`config.mk`:
```
export PLATFORM = asap7
export DESIGN_NAME = timer_unit
export DESIGN_NICKNAME = d
export VERILOG_FILES = /design/src/rtl/gb_pkg.sv /design/src/rtl/timer_unit_tick_gen.sv /design/src/rtl/timer_unit.sv
export SDC_FILE = /design/constraint.sdc
export NUM_CORES = 1
export LEC_CHECK = 0
export BUFFER_PORTS_ARGS = -buffer_cell BUFx4_ASAP7_75t_R
export CAP_MARGIN = 20
export CORE_MARGIN = 1
export CORE_UTILIZATION = 55
export CORNER = WC
export CTS_CLUSTER_DIAMETER = 10
export DETAILED_ROUTE_END_ITERATION = 6
export GPL_TIMING_DRIVEN = 1
export PLACE_DENSITY = 0.84
export REMOVE_ABC_BUFFERS = 1
export SYNTH_ARGS = -nofsm -noshare
export SYNTH_HDL_FRONTEND = slang
export SYNTH_SLANG_ARGS = --single-unit
```
`constraint.sdc`:
```
# times in ps, capacitances in fF
create_clock -name clk -period 1130 [get_ports clk]
set_clock_uncertainty 10 [all_clocks]
set_input_delay 56.5 -clock clk [delete_from_list [all_inputs] [get_ports clk]]
set_output_delay 56.5 -clock clk [all_outputs]
set_load 2 [all_outputs]
```
`src/rtl/gb_pkg.sv`:
```
// -----------------------------------------------------------------------------
// gb_pkg
//   Shared GameBoy definitions used by the timer block.
//   Contents:
//     timer_reg_t    - register offsets inside the FF04-FF07 window
//     tac_clk_t      - TAC[1:0] input clock selections
//     timer_state_t  - overflow/reload FSM states
//     TMR_BUS_IDLE   - read value when the timer is not selected
//     TMR_TAC_PAD    - constant upper bits returned on a TAC read
//     tac_tap_index  - maps a clock select to the system counter tap bit
// -----------------------------------------------------------------------------
package gb_pkg;

    typedef enum logic [1:0] {
        TMR_DIV  = 2'd0,
        TMR_TIMA = 2'd1,
        TMR_TMA  = 2'd2,
        TMR_TAC  = 2'd3
    } timer_reg_t;

    // Names give the resulting TIMA tick rate at a 4.194304 MHz clock.
    typedef enum logic [1:0] {
        TAC_4K   = 2'd0,
        TAC_262K = 2'd1,
        TAC_65K  = 2'd2,
        TAC_16K  = 2'd3
    } tac_clk_t;

    typedef enum logic [1:0] {
        TMR_RUN    = 2'd0,
        TMR_OVF    = 2'd1,
        TMR_RELOAD = 2'd2
    } timer_state_t;

    localparam logic [7:0] TMR_BUS_IDLE = 8'hFF;
    localparam logic [4:0] TMR_TAC_PAD  = 5'b11111;

    // System counter bit whose falling edge advances TIMA.
    function automatic int tac_tap_index(input tac_clk_t sel);
        int idx;
        case (sel)
            TAC_4K:   idx = 9;
            TAC_262K: idx = 3;
            TAC_65K:  idx = 5;
            TAC_16K:  idx = 7;
            default:  idx = 9;
        endcase
        return idx;
    endfunction

endpackage

```
`src/rtl/timer_unit_tick_gen.sv`:
```
// -----------------------------------------------------------------------------
// timer_tick_gen
//   Free-running system counter (DIV source), TAC tap selection and the
//   falling-edge detector that produces the TIMA increment strobe.
//   Ports:
//     clk_i       system clock, rising edge
//     rst_ni      asynchronous active-low reset
//     div_clr_i   clear the system counter (bus write to DIV)
//     tac_en_i    TAC[2], timer enable
//     tac_clk_i   TAC[1:0], tap selection
//     tick_o      one-cycle strobe: tick_in fell since the previous cycle
//     div_o       upper 8 bits of the system counter
// -----------------------------------------------------------------------------
module timer_tick_gen
    import gb_pkg::*;
#(
    parameter int SYS_W = 16
) (
    input  logic       clk_i,
    input  logic       rst_ni,
    input  logic       div_clr_i,
    input  logic       tac_en_i,
    input  tac_clk_t   tac_clk_i,
    output logic       tick_o,
    output logic [7:0] div_o
);

    logic [SYS_W-1:0] sys_cnt_q, sys_cnt_d;
    logic             tick_prev_q, tick_prev_d;
    logic             tap;
    logic             tick_in;

    // Tap comes from the registered counter, so a DIV write in this cycle
    // does not disturb the current edge evaluation; the cleared counter is
    // seen next cycle, which is what yields the DIV-write glitch tick.
    always_comb begin
        case (tac_clk_i)
            TAC_4K:   tap = sys_cnt_q[9];
            TAC_262K: tap = sys_cnt_q[3];
            TAC_65K:  tap = sys_cnt_q[5];
            TAC_16K:  tap = sys_cnt_q[7];
            default:  tap = sys_cnt_q[9];
        endcase
    end

    assign tick_in = tac_en_i & tap;

    // A TAC change that drops tick_in also reads as a falling edge here.
    assign tick_o = tick_prev_q & ~tick_in;

    always_comb begin
        sys_cnt_d   = div_clr_i ? '0 : sys_cnt_q + 1'b1;
        tick_prev_d = tick_in;
    end

    always_ff @(posedge clk_i or negedge rst_ni) begin
        if (!rst_ni) begin
            sys_cnt_q   <= '0;
            tick_prev_q <= 1'b0;
        end else begin
            sys_cnt_q   <= sys_cnt_d;
            tick_prev_q <= tick_prev_d;
        end
    end

    assign div_o = sys_cnt_q[SYS_W-1 -: 8];

endmodule

```
`src/rtl/timer_unit.sv`:
```
// -----------------------------------------------------------------------------
// timer_unit
//   GameBoy DIV/TIMA/TMA/TAC timer mapped at FF04-FF07.
//   Holds the register file, the overflow/reload FSM and the bus read mux;
//   counter and tick generation live in timer_tick_gen.
//   Ports:
//     clk        system clock (one T-cycle), rising edge
//     rst        asynchronous active-low reset
//     sel        bus access targets FF04-FF07 this cycle
//     addr       register offset (DIV, TIMA, TMA, TAC)
//     we         write strobe, qualified by sel
//     wdata      write data
//     rdata      combinational read data, 8'hFF when not selected
//     timer_irq  one-cycle interrupt request (IF bit 2)
//     state_dbg  current FSM state, for observation only
//   Bus handshake: there is no stall. A cycle with sel=1 is a complete access;
//   with we=1 the write commits on that rising edge, with we=0 rdata is valid
//   combinationally during that cycle.
// -----------------------------------------------------------------------------
module timer_unit
    import gb_pkg::*;
#(
    parameter int SYS_W     = 16,
    parameter int OVF_DELAY = 4
) (
    input  logic         clk,
    input  logic         rst,
    input  logic         sel,
    input  logic [1:0]   addr,
    input  logic         we,
    input  logic [7:0]   wdata,
    output logic [7:0]   rdata,
    output logic         timer_irq,
    output timer_state_t state_dbg
);

    localparam int OVF_CNT_W = (OVF_DELAY > 1) ? $clog2(OVF_DELAY) : 1;
    localparam logic [OVF_CNT_W-1:0] OVF_LOAD = OVF_CNT_W'(OVF_DELAY - 1);

    timer_state_t         state_q, state_d;
    logic [7:0]           tima_q, tima_d;
    logic [7:0]           tma_q, tma_d;
    logic [2:0]           tac_q, tac_d;
    logic [OVF_CNT_W-1:0] ovf_cnt_q, ovf_cnt_d;

    timer_reg_t reg_sel;
    logic       wr_div, wr_tima, wr_tma, wr_tac;
    logic       tick;
    logic [7:0] div_val;

    // -------------------------------------------------------------------------
    // Bus write decode
    // -------------------------------------------------------------------------
    assign reg_sel = timer_reg_t'(addr);
    assign wr_div  = sel & we & (reg_sel == TMR_DIV);
    assign wr_tima = sel & we & (reg_sel == TMR_TIMA);
    assign wr_tma  = sel & we & (reg_sel == TMR_TMA);
    assign wr_tac  = sel & we & (reg_sel == TMR_TAC);

    // -------------------------------------------------------------------------
    // Tick source
    // -------------------------------------------------------------------------
    timer_tick_gen #(
        .SYS_W (SYS_W)
    ) u_tick_gen (
        .clk_i     (clk),
        .rst_ni    (rst),
        .div_clr_i (wr_div),
        .tac_en_i  (tac_q[2]),
        .tac_clk_i (tac_clk_t'(tac_q[1:0])),
        .tick_o    (tick),
        .div_o     (div_val)
    );

    // -------------------------------------------------------------------------
    // FSM: state register
    // -------------------------------------------------------------------------
    always_ff @(posedge clk or negedge rst) begin
        if (!rst) begin
            state_q <= TMR_RUN;
        end else begin
            state_q <= state_d;
        end
    end

    // -------------------------------------------------------------------------
    // FSM: next state
    // -------------------------------------------------------------------------
    always_comb begin
        state_d = state_q;
        case (state_q)
            TMR_RUN: begin
                // A TIMA write swallows a same-cycle tick, so it also
                // prevents the overflow.
                if (!wr_tima && tick && (tima_q == 8'hFF)) begin
                    state_d = TMR_OVF;
                end
            end
            TMR_OVF: begin
                if (wr_tima) begin
                    state_d = TMR_RUN;
                end else if (ovf_cnt_q == '0) begin
                    state_d = TMR_RELOAD;
                end
            end
            TMR_RELOAD: begin
                state_d = TMR_RUN;
            end
            default: begin
                state_d = TMR_RUN;
            end
        endcase
    end

    // -------------------------------------------------------------------------
    // FSM: outputs
    // -------------------------------------------------------------------------
    always_comb begin
        timer_irq = (state_q == TMR_RELOAD);
        state_dbg = state_q;
    end

    // -------------------------------------------------------------------------
    // Register file next-state
    // -------------------------------------------------------------------------
    always_comb begin
        tima_d    = tima_q;
        tma_d     = tma_q;
        tac_d     = tac_q;
        ovf_cnt_d = ovf_cnt_q;

        if (wr_tma) begin
            tma_d = wdata;
        end
        if (wr_tac) begin
            tac_d = wdata[2:0];
        end

        case (state_q)
            TMR_RUN: begin
                if (wr_tima) begin
                    tima_d = wdata;
                end else if (tick) begin
                    if (tima_q == 8'hFF) begin
                        tima_d    = 8'h00;
                        ovf_cnt_d = OVF_LOAD;
                    end else begin
                        tima_d = tima_q + 8'd1;
                    end
                end
            end
            TMR_OVF: begin
                if (wr_tima) begin
                    tima_d = wdata;
                end else if (tick) begin
                    tima_d = tima_q + 8'd1;
                end
                if (ovf_cnt_q != '0) begin
                    ovf_cnt_d = ovf_cnt_q - 1'b1;
                end
            end
            TMR_RELOAD: begin
                // TIMA writes are ignored here; a TMA write lands in TIMA
                // too, as the reload sees the new value.
                tima_d = wr_tma ? wdata : tma_q;
            end
            default: begin
                tima_d = tima_q;
            end
        endcase
    end

    always_ff @(posedge clk or negedge rst) begin
        if (!rst) begin
            tima_q    <= 8'h00;
            tma_q     <= 8'h00;
            tac_q     <= 3'b000;
            ovf_cnt_q <= '0;
        end else begin
            tima_q    <= tima_d;
            tma_q     <= tma_d;
            tac_q     <= tac_d;
            ovf_cnt_q <= ovf_cnt_d;
        end
    end

    // -------------------------------------------------------------------------
    // Bus read mux
    // -------------------------------------------------------------------------
    always_comb begin
        rdata = TMR_BUS_IDLE;
        if (sel) begin
            case (reg_sel)
                TMR_DIV:  rdata = div_val;
                TMR_TIMA: rdata = tima_q;
                TMR_TMA:  rdata = tma_q;
                TMR_TAC:  rdata = {TMR_TAC_PAD, tac_q};
                default:  rdata = TMR_BUS_IDLE;
            endcase
        end
    end

endmodule

```
After elaboration in Yosys (flattened, before gate mapping)
Index checks and enable logic that the tools add are counted.
{ "classes": {"addsub": 3, "n_eq_ne": 17, "muxes": 20, "bitwise_logic": 8, "reduce_logical": 13} }
{ "ops": {"columns": ["cell", "count"], "rows": [
  ["$mux 8", 7],
  ["$pmux 8 s4", 1],
  ["$pmux 8 s3", 1],
  ["$add 16x1->16 const B", 1],
  ["$mux 16", 1],
  ["$mux 2", 7],
  ["$eq 2x2->1 const B", 5],
  ["$ne 2x2->1 const B", 5],
  ["$ne 3x3->1 const B", 3],
  ["$add 8x1->8 const B", 1],
  ["$eq 8x8->1 const B", 1],
  ["$logic_not 2->1", 4],
  ["$pmux 2 s2", 2],
  ["$and 1x1->1", 7],
  ["$eq 2x1->1 const B", 3],
  ["$reduce_and 5->1", 1],
  ["$pmux 1 s4", 1],
  ["$reduce_bool 2->1", 2],
  ["$reduce_and 3->1", 1],
  ["$reduce_bool 3->1", 1],
  ["$logic_and 1x1->1", 2],
  ["$reduce_and 2->1", 1],
  ["$sub 2x1->2 const B", 1],
  ["$logic_not 1->1", 1],
  ["$not 1->1", 1]
]} }
{ "totals": {"regBits": 40, "inputBits": 14, "out_inout_bits": 11, "word_cells": 68} }

Depth between registers and ports, before layout
Gate-level depths: netlist of run 1.
{ "depth": {"word_depth": 9, "mapped_depth": 7, "mapped_depth_nobuf": 6} }

Modules after synthesis
A second synthesis of run 1 with hierarchy kept.
{ "hier_totals": {"cells_unflattened": 276, "area_unflattened_um2": 36.960} }
{ "by_module_without_submodules": {"columns": ["mod", "n_inst", "cells_per_inst", "area_each_um2", "seq_area_each_um2"], "rows": [
  ["timer_unit", 1, 183, 23.751, 8.719],
  ["timer_tick_gen", 1, 93, 13.209, 6.444]
]} }

Least setup slack after synthesis of run 1
Ideal clock, no wire load.
{ "synth_path": {"path_kind": "flip-flop to flip-flop", "start": "reg u_tick_gen.sys_cnt_q[1]", "end": "reg u_tick_gen.sys_cnt_q[15]", "setup_time_ps": 33.3, "t_arrival_ps": 471.2, "required_time_ps": 1086.7, "setup_slack_ps": 615.4, "path_stages_with_launch": 6, "path_buffers": 0, "synth_period_minus_slack_ps": 514.6, "cell_sequence": "DFFASRHQNx1 -> OR5x1 -> OR5x1 -> OR5x1 -> XOR2x2 -> AND2x4"} }
{ "synth_between": {"elab_chain_cells": 2} }
{ "synth_rtl": {"columns": ["element", "line", "rtl"], "rows": [
  ["start: declaration", "timer_unit_tick_gen.sv:28", "logic [SYS_W-1:0] sys_cnt_q, sys_cnt_d;"],
  ["start signal: assignment", "timer_unit_tick_gen.sv:61", "sys_cnt_q <= sys_cnt_d;"],
  ["$add 16x1->16", "timer_unit_tick_gen.sv:52", "sys_cnt_d = div_clr_i ? '0 : sys_cnt_q + 1'b1;"],
  ["$mux 16", "timer_unit_tick_gen.sv:52", null],
  ["named net u_tick_gen.sys_cnt_d[15]", "timer_unit_tick_gen.sv:28", null]
]} }
The timed path passes the listed nets, and every way through them passes these cells.
A chain may end at the register's enable or synchronous reset.

Worst setup path in the final report of run 1
Same ends and word-level chain as after synthesis.

==> results of run 1 <==
## power by group
part           switching (mW)  internal (mW)  total (mW)  leakage [nW]
Clock                  0.0110        0.00714      0.0182          11.4
Combinational          0.0156         0.0222      0.0382           331
Sequential            0.00906         0.0361      0.0452          87.0
Total                  0.0357         0.0654       0.102           430
## path summary, 6_finish.rpt
check	from	to	slack (ps)	cells after the start
max in group asynchronous	rst	tac_q[1]	1059	2
hold reg to reg	u_tick_gen.sys_cnt_q[4]	u_tick_gen.sys_cnt_q[4]	90	2
min in group clk	wdata[5]	tma_q[5]	6	3
setup reg to reg	u_tick_gen.sys_cnt_q[1]	u_tick_gen.sys_cnt_q[15]	589	5
setup / recovery	u_tick_gen.sys_cnt_q[1]	u_tick_gen.sys_cnt_q[15]	589	5
hold / removal	rst	tima_q[7]	3	2
## synthesized netlist by cell type, drive strengths merged
master | number | area share
NAND2 | 25 | 0.058
OR2 | 11 | 0.026
AOI21 | 1 | 0.0031
OA33 | 1 | 0.0039
AOI221 | 1 | 0.0054
AO31 | 1 | 0.0062
TIEHI | 1 | 0.0012
XOR2 | 6 | 0.026
DFFASRHQN | 40 | 0.40
BUF | 17 | 0.033
OAI21 | 11 | 0.034
NOR2 | 11 | 0.026
AO221 | 4 | 0.016
AND3 | 18 | 0.042
NOR3 | 1 | 0.0043
OA221 | 2 | 0.012
INV | 24 | 0.028
AND4 | 6 | 0.016
AO32 | 2 | 0.0062
OR5 | 4 | 0.012
XNOR2 | 1 | 0.0043
OA21 | 11 | 0.030
OR4 | 4 | 0.011
AO22 | 5 | 0.017
AND5 | 2 | 0.0062
AND2 | 19 | 0.046
AO21 | 16 | 0.037
OR3 | 19 | 0.044
OA211 | 10 | 0.031
AOI211 | 2 | 0.0093
## placed cells by master (no fill, tap or decap), drive strengths merged, types with 2 or more instances in the layout
master     instances
AO221              4
AO32               2
OA21              11
OA211             10
OR3               19
OR5                4
NOR2              11
BUF               37
AND2              19
AO22               5
AOI211             2
OR2               11
NAND2             25
TIEHI             40
AO21              16
AND3              18
AND5               2
OAI21             11
OA221              2
XOR2               6
AND4               6
OR4                4
DFFASRHQN         40
INV               26
## worst max-delay path: cells and delay by family (launching register included)
kind	cells	cell delay [ps]
xor+xnor	1	56
flops	1	123
simple gates	4	327
## metal layers
metal / routed length, um / GRT usage / vias to the layer above
M4: 73 / 0.01984 / 17
M5: 15 / 0.01986 / 0
M1: - / - / 1047
M6: 0 / 0 / 0
M7: 0 / 0 / -
M2: 247 / 0.1910 / 1547
M3: 366 / 0.1738 / 178
## cell type report
cell class | count | share of cell area
Multi-Input combinational cell | 194 | 0.4611
Timing Repair Buffer | 31 | 0.06812
Tie cell | 40 | 0.04027
Inverter | 24 | 0.02450
Tap cell | 60 | 0.04027
Sequential cell | 40 | 0.3490
Clock buffer | 6 | 0.01309
Clock inverter | 2 | 0.003691
## logic make-up (layout without fill, tap and decap cells)
family                    count (synthesis)  count (layout)  share of synthesized area
DFF                                      40              40                     0.4039
other                                     1              40                   0.001165
and+or+nand+nor                         120             120                     0.2917
xor gates and xnor gates                  7               7                    0.02990
buffers and inverters                    41              63                    0.06136
AOI/OAI and AO/OA                        67              67                     0.2120
## what timing repair did
| item | 4_1_cts | 5_1_grt |
|---|---|---|
| gates resized for setup | 0 | 0 |
| hold buffers | 2 | 4 |
| hold endpoints to repair | 41 | 4 |
## sequential cells by signal, summed over array words and instances, names as in the netlist
register,count
tac_q,3
tima_q,8
tma_q,8
ovf_cnt_q,2
state_dbg,2
u_tick_gen.sys_cnt_q,16
u_tick_gen.tick_prev_q,1
==> impl_metrics.tcl, run 1 <==
set metrics [dict create \
    power_density_nw_per_um2 2337 \
    routed-via-count 2789 \
    htreeDepth 2 \
    relSlewSlack 0.4420 \
    grt_start_max_net_pins 41 \
    rsz0062_at_grt "false" \
    portBuffers 24 \
    drv_cap 0 \
    pre_cts_ws_ps 598.8 \
    slowest_stage "DFFASRHQNx1" \
    crit_arrival_ps 589 \
    finalSetupViolCount 0 \
    fin_setup_tns_ps 0 \
    syn_area_um2 37.54 \
    ys_seq_area_frac 0.4039 \
    wire_per_inst_um 1.766 \
    fill_cells 338 \
    drive_gt1_frac 0.3027 \
    die-area_um2 105.3 \
    drc_errors 0 \
    grt_pass1_vias 2479 \
    placedCellCount 383 \
    clkSinkCount 40 \
    synthCells 276 \
    die_w_um 10.26 \
    cp-end-kind "register" \
    ir_worst_vdd_v 0.0007461 \
    path_clk_slew_ps 59 \
    clockRootBuffer "BUFx2" \
    finalWorstSetupSlack_ps 589.0 \
    seqCellArea_um2 15.16 \
    cpPeakStageDelay_ps 123 \
    hold_viol 0 \
    grt.total_usage 0.08320 \
    p_total_mw 0.1015 \
    cts_tree "built" \
    chipHeight_um 10.26 \
    critical_path_required_ps 1178 \
    diodes 0 \
    hp-class "in -> async" \
    cp_common_cell "OR5x1" \
    avgViaCountPerCell 7.025 \
    startpoint_type "register" \
    clk_latency_ps 83 \
    slew_violations 0 \
    area_delta_synth_final_pct 15.73 \
    synth-seq-cells 40 \
    tightest_slew_ps 178.6 \
    fin_area_um2 43.45 \
    fin_cells 397 \
    fmax_mhz 1849 \
    clockBufferDepth 2 \
    crit_fanout 7 \
    first_iter_violations 73 \
    rows 30 \
    holdWs_ps 2.741 \
    gp_congestion 0.6151 \
    post-cts-setup-buffers 0 \
    synth.avg_cell_area_um2 0.1360 \
    grt_pass1_wl_um 1158 \
    cp_cell_sequence "OR5x1 > OR5x1 > OR5x1 > XOR2x2 > AND2x4" \
    grt_overflow 0 \
    period_share 0.4787 \
    drt_pass1_iterations 3 \
    dpl.hpwl_um 525.8 \
    nets 350 \
    ys_types 32 \
    yosysWarnings 1 \
    antenna_left 0 \
    initial_core_util 0.5647 \
    layout_min_cycle_time_ps 541.0 \
    place_area_um2 42.28 \
    cellLeakagePower_nw 429.5 \
    coreArea_um2 66.48 \
    numCtsBuffers 5 \
    wirelength_um 701 \
    crit_type "reg -> reg" \
    ios 25 \
    outcome "finished clean" \
    multiInputGateArea_um2 20.03 \
    postLayoutCoreUtil 0.6535 \
]
Power figures use the tool's default switching activity.
==> run 2: changes to the inputs <==
Clock period 1130 ps to 560 ps, I/O delays scaled along.
==> run 2 against run 1 <==
Net effect: first-iteration DRC count up 16%; sequential power up 98%; die area unchanged; worst setup slack worse by 550 ps; critical path depth unchanged; wire length up 1.9%; global-route usage about the same; utilization up 1.8 points.
==> impl_metrics.tcl, run 2 (synthesized netlist as in run 1, its figures left out) <==
set metrics [dict create \
    drc_errors 0 \
    clockRootBuffer "BUFx2" \
    cp-end-kind "register" \
    period_share 0.9275 \
    first_iter_violations 85 \
    finalWorstSetupSlack_ps 40.60 \
    chipHeight_um 10.26 \
    ir_worst_vdd_v 0.001441 \
    drive_gt1_frac 0.3266 \
    ios 25 \
    place_area_um2 42.50 \
    wire_per_inst_um 1.746 \
    crit_fanout 7 \
    grt_pass1_vias 2549 \
    placedCellCount 386 \
    top_register "u_tick_gen.sys_cnt_q" \
    fin_setup_tns_ps 0 \
    die-area_um2 105.3 \
    clkSinkCount 40 \
    cp_cell_sequence "OR5x1 > OR5x1 > OR5x1 > XOR2x2 > AND2x4" \
    largest_reg_flops 16 \
    grt_start_max_net_pins 41 \
    gp_congestion 0.5789 \
    worstReg2RegEnd "u_tick_gen.sys_cnt_q[15]" \
    startpoint_type "register" \
    antenna_left 0 \
    path_clk_slew_ps 56 \
    outcome "finished clean" \
    relSlewSlack 0.4420 \
    p_total_mw 0.2147 \
    pre_cts_ws_ps 48.13 \
    cellLeakagePower_nw 448.3 \
    slew_violations 0 \
    grt.total_usage 0.08346 \
    crit_type "reg -> reg" \
    routed-via-count 2802 \
    final_cell_mix "DFFASRHQNx1, TIEHIx1, NAND2x1" \
    hold_viol 0 \
    cp_common_cell "OR5x1" \
    top_regs "u_tick_gen.sys_cnt_q x16, tima_q x8, tma_q x8" \
    dpl.hpwl_um 530.7 \
    critical_path_required_ps 606 \
    hp-class "in -> async" \
    slowest_stage "DFFASRHQNx1" \
    nets 362 \
    grt_pass1_wl_um 1179 \
    cpPeakStageDelay_ps 121 \
    portBuffers 24 \
    grt_overflow 0 \
    layout_min_cycle_time_ps 519.4 \
    htreeDepth 2 \
    area_delta_synth_final_pct 18.83 \
    avgViaCountPerCell 6.851 \
    drt_pass1_iterations 3 \
    fmax_mhz 1925 \
    rows 30 \
    r2r-start "u_tick_gen.sys_cnt_q[1]" \
    postLayoutCoreUtil 0.6711 \
    cts_tree "built" \
    die_w_um 10.26 \
    finalSetupViolCount 0 \
    drv_cap 0 \
    fill_cells 363 \
    diodes 0 \
    holdWs_ps 5.116 \
    power_density_nw_per_um2 4813 \
    fin_cells 409 \
    fin_area_um2 44.61 \
    clockBufferDepth 2 \
    numCtsBuffers 5 \
    rsz0062_at_grt "false" \
    reg2reg_setup_slack_ps 41 \
    initial_core_util 0.5647 \
    clk_latency_ps 81 \
    coreArea_um2 66.48 \
    wirelength_um 714 \
    tightest_slew_ps 178.5 \
    reg2regPathDepth 5 \
    crit_arrival_ps 566 \
]
==> run 2: changes by cell type in the layout (fill, tap and decap cells not counted) <==
cell    before  now
INVx3        1    0
BUFx6f       0    1
INVx4        1    0
BUFx2       12   23
BUFx10       1    2
BUFx8        0    1
==> run 2: worst max path at each step <==
stage,from,to,slack (ps),cells after the start
floorplan,u_tick_gen.sys_cnt_q[1],u_tick_gen.sys_cnt_q[15],45,5
global placement,u_tick_gen.sys_cnt_q[1],u_tick_gen.sys_cnt_q[15],57,5
detailed placement,u_tick_gen.sys_cnt_q[1],u_tick_gen.sys_cnt_q[15],48,5
CTS,u_tick_gen.sys_cnt_q[1],u_tick_gen.sys_cnt_q[15],37,5
global route,u_tick_gen.sys_cnt_q[1],u_tick_gen.sys_cnt_q[15],26,5
finish,u_tick_gen.sys_cnt_q[1],u_tick_gen.sys_cnt_q[15],41,5
==> run 2: routing by layer <==
metal  global-route usage  routed length (um)
M2                 0.1874                 256
M3                 0.1776                 373
M4                0.02058                  70
M5                0.01947                  14
M6                      0                   0
M7                      0                   0
==> run 2: worst max-delay path, delay by kind of cell, from the launching register on <==
| family | cells | cell delay, ps |
|---|---|---|
| xor+xnor | 1 | 57 |
| simple gates | 4 | 306 |
| flops | 1 | 121 |
==> run 2: cell type report <==
type | count | area (um2) | share of cell area
Multi-Input combinational cell | 194 | 20.03 | 0.4490
Sequential cell | 40 | 15.16 | 0.3399
Timing Repair Buffer | 43 | 3.907 | 0.08758
Tap cell | 60 | 1.750 | 0.03922
Tie cell | 40 | 1.750 | 0.03922
Inverter | 24 | 1.064 | 0.02386
Clock buffer | 8 | 0.9477 | 0.02124
==> run 2: report_power, final <==
part / internal, mW / total (mW) / leakage [nW] / switching, mW
combinational: 0.0466 / 0.0806 / 345 / 0.0337
sequential: 0.0728 / 0.0895 / 87.0 / 0.0166
clock: 0.0235 / 0.0446 / 16.5 / 0.0211
total: 0.143 / 0.215 / 448 / 0.0714
==> run 2: timing repair <==
item,4_1_cts,5_1_grt
setup endpoints to repair,0,0
hold endpoints to repair,49,4
setup buffers,0,0
hold buffers,11,4
